===== config.mk =====
export PLATFORM = ihp-sg13g2
export DESIGN_NAME = paralelo_serial_tx
export DESIGN_NICKNAME = d
export VERILOG_FILES = /design/src/rtl/paralelo_serial_tx.sv
export SDC_FILE = /design/constraint.sdc
export NUM_CORES = 1
export LEC_CHECK = 0
export BUFFER_PORTS_ARGS = -buffer_cell sg13g2_buf_2
export CAP_MARGIN = 20
export CORE_AREA = 20 20 83 86
export DETAILED_ROUTE_END_ITERATION = 7
export DIE_AREA = 0 0 103 106
export RECOVER_POWER = 25
export SYNTH_ARGS = -nofsm -noshare
export SYNTH_HDL_FRONTEND = slang
export SYNTH_SLANG_ARGS = --single-unit

===== constraint.sdc =====
create_clock -name clk_32f -period 1 [get_ports clk_32f]
set_input_delay 0.2 -clock clk_32f [delete_from_list [all_inputs] [get_ports clk_32f]]
set_output_delay 0.2 -clock clk_32f [all_outputs]
set_load 0.02 [all_outputs]

===== src/rtl/paralelo_serial_tx.sv =====
// Parallel-to-serial transmitter: sends COMMA bytes after reset until the
// receiver has had MIN_SYNC alignment bytes, then shifts offered bytes out MSB-first.
module paralelo_serial_tx #(
  parameter int unsigned MIN_SYNC = 4,
  parameter logic [7:0]  COMMA    = 8'hBC
) (
  input  logic       clk_32f,
  input  logic       reset,
  input  logic [7:0] data_in,
  input  logic       valid_in,
  output logic       load_ack,
  output logic       serial_out,
  output logic       valid_out,
  output logic       active
);

  typedef enum logic {
    SYNC   = 1'b0,
    ACTIVE = 1'b1
  } state_t;

  state_t     state, state_nxt;
  logic [2:0] bit_cnt;
  logic [7:0] shift_reg;
  logic [7:0] next_byte;
  logic [3:0] sync_cnt, sync_cnt_nxt;
  logic       load;
  logic       accept;

  always_ff @(posedge clk_32f) begin
    if (!reset) state <= SYNC;
    else        state <= state_nxt;
  end

  // The load that completes sync still carries COMMA; data starts one byte later.
  always_comb begin
    load         = (bit_cnt == 3'd0);
    accept       = (state == ACTIVE) && valid_in;
    next_byte    = accept ? data_in : COMMA;
    state_nxt    = state;
    sync_cnt_nxt = sync_cnt;
    if (load && (state == SYNC)) begin
      sync_cnt_nxt = sync_cnt + 4'd1;
      if (sync_cnt == 4'(MIN_SYNC - 1)) state_nxt = ACTIVE;
    end
  end

  always_ff @(posedge clk_32f) begin
    if (!reset) begin
      bit_cnt    <= '0;
      shift_reg  <= '0;
      sync_cnt   <= '0;
      serial_out <= 1'b0;
      valid_out  <= 1'b0;
      load_ack   <= 1'b0;
      active     <= 1'b0;
    end else begin
      bit_cnt  <= bit_cnt + 3'd1;
      sync_cnt <= sync_cnt_nxt;
      active   <= (state_nxt == ACTIVE);
      if (load) begin
        serial_out <= next_byte[7];
        shift_reg  <= {next_byte[6:0], 1'b0};
        valid_out  <= accept;
        load_ack   <= accept;
      end else begin
        serial_out <= shift_reg[7];
        shift_reg  <= {shift_reg[6:0], 1'b0};
        load_ack   <= 1'b0;
      end
    end
  end

endmodule


# Word-level counts from Yosys, hierarchy flattened
# Index checks and enable logic that the tools add are counted.
# Widths: inputs -> output; s select.
# op_classes
n_addsub	2
n_eq_ne	1
muxes	3
bitwise	1
n_reduce_logical	5
# op_table
op	n
$mux 8	2
$add 4x1->4 const B	1
$eq 4x2->1 const B	1
$reduce_and 2->1	2
$add 3x1->3 const B	1
$logic_not 3->1	1
$logic_and 1x1->1	2
$mux 1	1
$not 1->1	1
# totals
register_bits	19
inputBits	11
output_inout_bits	4
wordCells	19

# Logic depth before layout (Yosys ltp)
# Gate-level depths: netlist (run 1).
# depth
ltp_word	3
depth_mapped	4
mapped_depth_nobuf	3

# Least setup slack after synthesis (run 1)
# OpenSTA, ideal clock, no wires.
# synth_timing
path_kind	register -> register
from	reg active (netlist name)
to	reg sync_cnt[3]
setup_time_ns	0.118
t_arrival_ns	0.757
required_ns	0.882
path_slack_ns	0.125
path_stages_with_launch	4
path_buffers	0
period_less_slack_ns	0.875
path_cell_list	dfrbpq_1 nor4_2 nand4_1 mux2_1
# synth_lines
element	line_no	text
end signal: assignment	59	sync_cnt <= sync_cnt_nxt;
end: declaration	26	logic [3:0] sync_cnt, sync_cnt_nxt;

# Worst setup path after layout (run 1)
# layout_timing
from	reg bit_cnt[0]
to	reg sync_cnt[3]
# layout_between
elab_chain_cells	2
# layout_rtl
element	line_no	text
start: declaration	23	logic [2:0] bit_cnt;
start signal: assignment	58	bit_cnt <= bit_cnt + 3'd1;
$logic_not 3->1	37	load = (bit_cnt == 3'd0);
$logic_and 1x1->1	42	if (load && (state == SYNC)) begin
# No other way between the ends.
# A chain may end at the register's enable or synchronous reset.

==> run metrics, run 1 <==
total congestion overflow 0; Arr. time, crit path 1.01 ns; Die X-Extent 103 um; number of antenna repair diodes 0; worst max-slew margin expressed relative to the limit 91.90%; Max Root-Sink Buffers 2; IO Count 15; total of cells resized after clock tree synthesis 0; register area 881.8 um2; count of clock tree sinks 18; pins over their fanout limit 0; final period demand of the worst path 0.9233 ns; weighted congestion reported at the end of routability-driven placement 0.4715; length of routed Metal4 wiring 13 um; distinct cell type count of the synthesized netlist 18; Multi-input gate area 533.4 um2; sort of element at the end of the critical path flop; Rows 16; Total Negative Setup Slacks 0 ns; antenna violations before repair 0; number of detailed-route iterations in the first pass 3; total track usage 3.179%; number of register bits inferred by synthesis 18; Cell Area, Synth 1450 um2; Clk pin slew, worst setup/hold paths 0.06 ns; Via Count 552; Final Hold Fails 0; sw power 0.2591 mW; final count of negative-setup-slack endpoints 0; Inserted Clock Buffers 5; crit share post-route 92.33%; Die Ht 106 um; worst clock skew 0.008365 ns; wire length of the first global-routing pass 3.528 mm; layout overhead on the synthesized area 21.65%; Post-CTS Setup Bufs 0; vias in the first global route 588; number of cells produced by synthesis 77; pins over their slew limit 0; number of DRC violations after detailed routing 0; total die area 10920 um2; Port-buffer cells 14; detail-routed net length per standard cell 19.32 um; Total Power 1.450 mW; Skew-Pair Late Insertion Delay 0.19 ns; post-synthesis average cell area 18.83 um2; Max Fanout on Critical Path 6; Max Used Layer Metal4; Min-Delay Path Class in2reg; placed wire-length estimate 1.746 mm; upper clock frequency limit 1083 MHz; Max Cap Violations 0; commonest cells after routing, fill and taps aside 18 x sg13g2_dfrbpq_1, 18 x sg13g2_tiehi, 16 x sg13g2_buf_2; type of the worst setup path reg2reg; critical path launch point type flop; share of power burned in the clock network 18.6%; fraction of final layout cells with drive strength greater than 1 17.09%; warnings from Yosys 1; WL Metal2 1.290 mm; relative contribution of combinational cells to total power 8.4%; Reg power frac 72.9%; post-route antenna net violation count 0; sum of routed wire length over all layers 2.260 mm; well-tap cell count 0; required time of the critical path 1.08 ns; actual slew at the worst max-slew pin 0.2031 ns; leakage power of the design 129.7 nW; sequential cell area fraction in the yosys report 60.83%; TritonCTS clock tree built; via count normalized by instance count 4.718; core area 3774 um2; Worst R2R Path Depth 3; WL Metal3 956 um; violation count after the first detailed-routing iteration 28; unrepaired setup endpoints after global routing no; starting utilization of the core area 38.41%; internal power 1.191 mW; Hold Path Stages 2; number of fill cells in the layout 233; PwrDens 822.1 nW/um2; flip-flop count of the largest register after layout 7; cell at the root of the clock tree sg13g2_buf_2; Post-CTS Hold Fix Bufs 0; Final nets 128; Max VDD drop 6739 uV; WHS 0.1503 ns; Sw Ratio 17.87%; H-tree depth 2; largest net degree at the start of global routing 9; outcome finished clean
## worst paths after layout
| path | start | end | slack, ns |
|---|---|---|---|
| worst max-delay path | bit_cnt[0] | sync_cnt[3] | 0.08 |
| worst min-delay path | data_in[0] | shift_reg[1] | 0.15 |
| worst max register to register | bit_cnt[0] | sync_cnt[3] | 0.08 |
| worst min register to register | shift_reg[1] | shift_reg[2] | 0.29 |
## cell families (layout without fill, tap and decap cells)
| kind of cell | Yosys count | in the layout | synth area share, % |
|---|---|---|---|
| AOI/OAI and AO/OA | 4 | 4 | 2.503 |
| xor gates and xnor gates | 3 | 3 | 3.004 |
| buffers and inverters | 4 | 27 | 1.877 |
| DFF | 18 | 18 | 60.83 |
| muxes | 3 | 3 | 3.755 |
| other | 1 | 18 | 0.5006 |
| and+or+nand+nor | 44 | 44 | 27.53 |
## power groups by stage
| stage | combinational [mW] | clock [mW] | sequential, mW |
|---|---|---|---|
| floorplan | 0.0818 | 0 | 1.07 |
| global placement | 0.123 | 0 | 1.07 |
| detailed placement | 0.124 | 0 | 1.07 |
| CTS | 0.125 | 0.284 | 1.06 |
| global route | 0.136 | 0.313 | 1.06 |
| finish | 0.122 | 0.270 | 1.06 |
## stage by stage
stage | std cells | worst slack [ns] | instance area, um2 | utilization, %
6_report | 117 | 0.07672 | 1764 | 46.73
3_3_place_gp | 110 | 0.1218 | 1713 | 45.38
2_1_floorplan | 94 | 0.1249 | 1573 | -
5_1_grt | 117 | 0.01389 | 1764 | 46.73
3_5_place_dp | 110 | 0.09488 | 1713 | 45.38
4_1_cts | 117 | 0.07179 | 1769 | 46.88
## layer usage
metal | track usage, % | up-vias
Metal5 | 0 | -
Metal4 | 0 | 0
Metal3 | 4.806 | 2
Metal2 | 8.460 | 217
Metal1 | - | 333
## worst max-delay path: stages, from the launching register on
cell             delay [ns]
sg13g2_dfrbpq_1        0.25
sg13g2_nor4_2          0.23
sg13g2_nand4_1         0.17
sg13g2_mux2_1          0.16
## Yosys cell counts
| master | count | area share (%) |
|---|---|---|
| sg13g2_or3_2 | 1 | 1.0 |
| sg13g2_tiehi | 1 | 0.50 |
| sg13g2_nor4_2 | 1 | 1.5 |
| sg13g2_xor2_1 | 1 | 1.0 |
| sg13g2_buf_2 | 1 | 0.63 |
| sg13g2_mux2_1 | 3 | 3.8 |
| sg13g2_xnor2_1 | 2 | 2.0 |
| sg13g2_nand3_1 | 3 | 1.9 |
| sg13g2_and2_1 | 5 | 3.1 |
| sg13g2_buf_1 | 1 | 0.50 |
| sg13g2_nor3_1 | 10 | 6.3 |
| sg13g2_nor2_1 | 13 | 6.5 |
| sg13g2_nor3_2 | 2 | 2.3 |
| sg13g2_dfrbpq_1 | 18 | 61 |
| sg13g2_nand2_1 | 7 | 3.5 |
| sg13g2_inv_1 | 2 | 0.75 |
| sg13g2_a21oi_1 | 4 | 2.5 |
| sg13g2_nand4_1 | 2 | 1.5 |
## final cells by class
cell class	instances	share of cell area [%]
clock buffer	5	2.572
clock inverter	2	0.6173
inverter	2	0.6173
multi-input combinational	54	30.25
sequential	18	50.00
tie	18	7.407
timing repair buffer	18	8.539
No activity file was read; power rests on OpenSTA's default activity.
==> run 2: changes to the inputs <==
clock period = 0.8 ns   (was 1 ns; I/O delays follow)
==> run 2 against run 1 <==
  * Clock-buffer cell count is 1 higher
  * Highest routed layer unchanged
  * Total power is 31% higher
  * Flip-flop and latch count unchanged
  * Sequential power up 25%
  * Setup slack lost 0.096 ns
  * Global-route usage is 0.31 points higher
  * The run now ends with setup timing unresolved
  * Worst hold slack worse by 0.048 ns
  * Design area increased by 13%
  * Die area is the same
==> run metrics, run 2 (synthesized netlist as in run 1, its figures left out) <==
outcome finished with violations; violated checks setup timing; sort of element at the end of the critical path flop; Sw Ratio 18.54%; unrepaired setup endpoints after global routing yes; sw power 0.3535 mW; number of fill cells in the layout 236; weighted congestion reported at the end of routability-driven placement 0.4756; final period demand of the worst path 0.8193 ns; upper clock frequency limit 1220 MHz; flip-flop count of the largest register after layout 7; least setup slack across all paths after layout -0.01935 ns; detail-routed net length per standard cell 19.72 um; Max Fanout on Critical Path 4; sum of routed wire length over all layers 2.603 mm; share of power burned in the clock network 18.7%; Min-Delay Path Class in2reg; most common cell after layout, fill and taps aside sg13g2_buf_2; Bufs and invs on worst path 2; critical path launch point type flop; IO Count 15; Skew-Pair Late Insertion Delay 0.20 ns; commonest cells after routing, fill and taps aside 21 x sg13g2_buf_2, 18 x sg13g2_tiehi, 14 x sg13g2_buf_1, 14 x sg13g2_dfrbpq_1, 12 x sg13g2_nor2_1; Port-buffer cells 14; number of antenna repair diodes 0; Die X-Extent 103 um; layout overhead on the synthesized area 37.67%; vias in the first global route 629; register area 889.1 um2; via count normalized by instance count 4.689; cell with the biggest individual delay on the critical path sg13g2_dfrbpq_2; TritonCTS clock tree built; worst max-slew margin expressed relative to the limit 89.24%; total congestion overflow 0; Clk pin slew, worst setup/hold paths 0.06 ns; Final Hold Fails 0; total track usage 3.487%; peak per-stage delay on the critical path 0.21 ns; pins over their slew limit 0; leakage power of the design 116.7 nW; pins over their fanout limit 0; WHS 0.1024 ns; PwrDens 955.2 nW/um2; antenna violations before repair 0; Max Root-Sink Buffers 2; Reg power frac 69.4%; type of the worst setup path reg2reg; internal power 1.553 mW; Final nets 142; Max Cap Violations 0; placed wire-length estimate 1.793 mm; total die area 10920 um2; required time of the critical path 0.89 ns; post-route antenna net violation count 0; Total Negative Setup Slacks -0.08618 ns; crit share post-route 102.4%; count of clock tree sinks 18; number of DRC violations after detailed routing 0; H-tree depth 2; Die Ht 106 um; worst clock skew 0.005190 ns; Inserted Clock Buffers 5; Max VDD drop 5928 uV; Arr. time, crit path 0.91 ns; core area 3774 um2; violation count after the first detailed-routing iteration 49; cell-by-cell listing of the critical path nor4_2 -> buf_1 -> buf_1 -> xnor2_1 -> nor2_1; Via Count 619; Multi-input gate area 600.6 um2; cell at the root of the clock tree sg13g2_buf_2; wire length of the first global-routing pass 3.816 mm; Rows 16; starting utilization of the core area 38.41%; relative contribution of combinational cells to total power 11.9%; number of detailed-route iterations in the first pass 4; delay-heaviest family, CP simple AND/OR/NAND/NOR gates; largest net degree at the start of global routing 9; library cell appearing most often on the critical path sg13g2_buf_1; final count of negative-setup-slack endpoints 6; fraction of final layout cells with drive strength greater than 1 32.58%; well-tap cell count 0; actual slew at the worst max-slew pin 0.2698 ns
## run 2: timing repair
item / in CTS / in global routing
endpoints found under the setup margin: 5 / 15
hold buffers: 0 / 0
setup buffers: 6 / 3
gates resized for setup: 1 / 14
pin swaps: 5 / 9
## run 2: worst paths after layout
kind | startpoint | cells after the start | slack [ns] | end
max | bit_cnt[2] | 5 | -0.02 | sync_cnt[0]
min reg2reg | shift_reg[1] | 2 | 0.30 | shift_reg[2]
min | data_in[0] | 2 | 0.10 | shift_reg[1]
max reg2reg | bit_cnt[2] | 5 | -0.02 | sync_cnt[0]
## run 2: layer usage
metal	track usage (%)	wire, um
Metal3	4.773	947
Metal2	9.977	1640
Metal4	0	16
Metal5	0	0
## run 2: through the flow
stage               setup WS (ns)  power [mW]  instance area (um2)  std cells  util (%)
global placement         0.005281       1.516                 1771        115     46.92
CTS                      -0.02679       1.881                 1882        129     49.86
floorplan              -0.0006359       1.444                 1579         94         -
detailed placement       -0.02450       1.521                 1771        115     46.92
global route             -0.07690       1.976                 1996        132     52.88
finish                   -0.01935       1.906                 1996        132     52.88
## run 2: area by class of cell
cell class	count	area share, %
sequential	18	44.55
multi-input combinational	54	30.09
clock buffer	6	2.636
inverter	2	0.5455
timing repair buffer	32	15.09
clock inverter	2	0.5455
tie	18	6.545
## run 2: power by group through the flow
stage          clock network (mW)  logic (mW)  registers (mW)
6_report                    0.357       0.227            1.32
3_3_place_gp                    0       0.176            1.34
3_5_place_dp                    0       0.179            1.34
2_1_floorplan                   0       0.103            1.34
4_1_cts                     0.368       0.191            1.32
5_1_grt                     0.404       0.248            1.32
## run 2: worst register-to-register path: cells and delay by family (launching register included)
kind	cells	stage delay [ns]
xor gates and xnor gates	1	0.09
buffers and inverters	2	0.20
and+or+nand+nor	2	0.22
DFF	1	0.21
==> run 3: changes to the inputs <==
CTS_BUF_LIST = sg13g2_buf_16   (was unset)
==> run 3 against run 2 <==
  * The flow still finishes with violations (setup timing)
  * Clock-buffer cell count down 1
  * Non-clock buffer count shrank 3
  * Register-to-register slack hardly changed
  * Total power rose by 45%
  * Largest cell class unchanged
  * Largest power group unchanged
==> run metrics, run 3 (synthesized netlist as in run 1, its figures left out) <==
cell with the biggest individual delay on the critical path sg13g2_dfrbpq_2; H-tree depth 2; length of routed Metal4 wiring 0 um; total track usage 3.603%; Worst R2R Path Depth 5; startpoint of the lowest-slack hold path data_in[0]; Skew-Pair Late Insertion Delay 0.13 ns; upper clock frequency limit 1233 MHz; detail-routed net length per standard cell 18.61 um; total die area 10920 um2; flip-flop count of the largest register after layout 7; Inserted Clock Buffers 5; TritonCTS clock tree built; DP Cell Count 115; core area 3774 um2; Final Hold Fails 0; Min-Delay Path Class in2reg; Hold Path Stages 2; vias in the first global route 644; WL Metal3 925 um; cell-by-cell listing of the critical path nor4_2 -> buf_1 -> buf_1 -> xnor2_1 -> nor2_1; type of the worst setup path reg2reg; PwrDens 1316 nW/um2; layout overhead on the synthesized area 45.18%; post-route antenna net violation count 0; largest net degree at the start of global routing 9; starting utilization of the core area 38.41%; Clk pin slew, worst setup/hold paths 0.02 ns; sum of routed wire length over all layers 2.401 mm; Final nets 139; violated checks setup timing; end of the worst register-to-register path sync_cnt[0]; unrepaired setup endpoints after global routing yes; leakage power of the design 113.8 nW; number of antenna repair diodes 0; least setup slack across all paths after layout -0.01088 ns; outcome finished with violations; final count of negative-setup-slack endpoints 2; flop2flop setup slack -0.01 ns; worst clock skew 0.001378 ns; commonest cells after routing, fill and taps aside 18 x sg13g2_tiehi, 14 x sg13g2_buf_2, 14 x sg13g2_dfrbpq_1, 14 x sg13g2_buf_1, 13 x sg13g2_nor2_1; well-tap cell count 0; Max Used Layer Metal3; weighted congestion reported at the end of routability-driven placement 0.4756; crit share post-route 101.4%; Crit Reg-Reg Startpoint bit_cnt[2]; final period demand of the worst path 0.8109 ns; Rows 16; required time of the critical path 0.82 ns; number of detailed-route iterations in the first pass 4; total congestion overflow 0; cell at the root of the clock tree sg13g2_buf_16; violation count after the first detailed-routing iteration 32; sort of element at the end of the critical path flop; worst max-slew margin expressed relative to the limit 93.88%; number of DRC violations after detailed routing 0; peak per-stage delay on the critical path 0.19 ns; Total Negative Setup Slacks -0.01725 ns; Max Root-Sink Buffers 2; placed wire-length estimate 1.793 mm; WL Metal2 1.475 mm; Via Count 603; final non-filler cell total 129; critical path launch point type flop; Die Ht 106 um; fraction of final layout cells with drive strength greater than 1 27.91%; Max VDD drop 9619 uV; Arr. time, crit path 0.83 ns; pins over their fanout limit 0; antenna violations before repair 0; actual slew at the worst max-slew pin 0.1535 ns; most common cell after layout, fill and taps aside sg13g2_tiehi; Max Cap Violations 0; Post-CTS Hold Fix Bufs 0; Max Fanout on Critical Path 4; count of clock tree sinks 18; via count normalized by instance count 4.674; library cell appearing most often on the critical path sg13g2_buf_1; Die X-Extent 103 um; pins over their slew limit 0; end of the worst hold path shift_reg[1]; pre-CTS worst setup slack -0.02450 ns; IO Count 15; wire length of the first global-routing pass 3.837 mm; Port-buffer cells 14
[run 3: cell types whose count changed in the layout (fill, tap and decap cells not counted), moves of 3 or more]
| cell | delta |
|---|---|
| sg13g2_buf_2 | -7 |
| sg13g2_nor3_2 | -3 |
| sg13g2_nor3_1 | +3 |
| sg13g2_buf_16 | +5 |
[run 3: cell type report]
class / instances / area [um2]
Sequential cell: 18 / 889.1
Clock buffer: 5 / 226.8
Inverter: 2 / 10.89
Timing Repair Buffer: 29 / 252.2
Fill cell: 229 / 1669
Multi-Input combinational cell: 54 / 578.8
Clock inverter: 3 / 16.33
Tie cell: 18 / 130.6
[run 3: routing by layer]
metal | GRT usage (%) | up-vias
Metal5 | 0 | -
Metal3 | 4.839 | 0
Metal1 | - | 360
Metal2 | 10.44 | 243
Metal4 | 0 | 0
[run 3: worst max-delay path: cells and delay by family (launching register included)]
| kind | cells | cell delay (ns) |
|---|---|---|
| flip-flops | 1 | 0.19 |
| AND/OR/NAND/NOR | 2 | 0.22 |
| XOR/XNOR | 1 | 0.09 |
| buffers and inverters | 2 | 0.20 |
[run 3: how the worst max path moves through the flow]
stage,start,end,slack (ns)
after floorplan,bit_cnt[0],sync_cnt[3],-0.0006
after global placement,bit_cnt[0],sync_cnt[3],0.005
after detailed placement,bit_cnt[0],sync_cnt[3],-0.02
after CTS,bit_cnt[2],sync_cnt[3],-0.02
after global routing,bit_cnt[2],sync_cnt[0],-0.05
final,bit_cnt[2],sync_cnt[0],-0.01
[run 3: what timing repair did]
action | 4_1_cts | 5_1_grt
setup buffers | 5 | 1
gates cloned | 0 | 0
gates resized for setup | 0 | 10
pin swaps | 3 | 9
setup endpoints to repair | 3 | 14
[run 3: through the flow]
stage / utilization [%] / total power [mW] / instance area (um2) / hold WS (ns)
after CTS: 54.33 / 2.776 / 2050 / 0.1647
after detailed placement: 46.92 / 1.521 / 1771 / 0.2700
final: 55.77 / 2.770 / 2105 / 0.1765
after floorplan: - / 1.444 / 1579 / 0.2465
after global routing: 55.77 / 2.853 / 2105 / 0.1816
after global placement: 46.92 / 1.516 / 1771 / 0.2728
[run 3: power breakdown]
part | total [mW] | switching, mW | internal (mW)
clock | 1.24 | 0.319 | 0.919
sequential | 1.33 | 0.0285 | 1.31
combinational | 0.198 | 0.101 | 0.0962
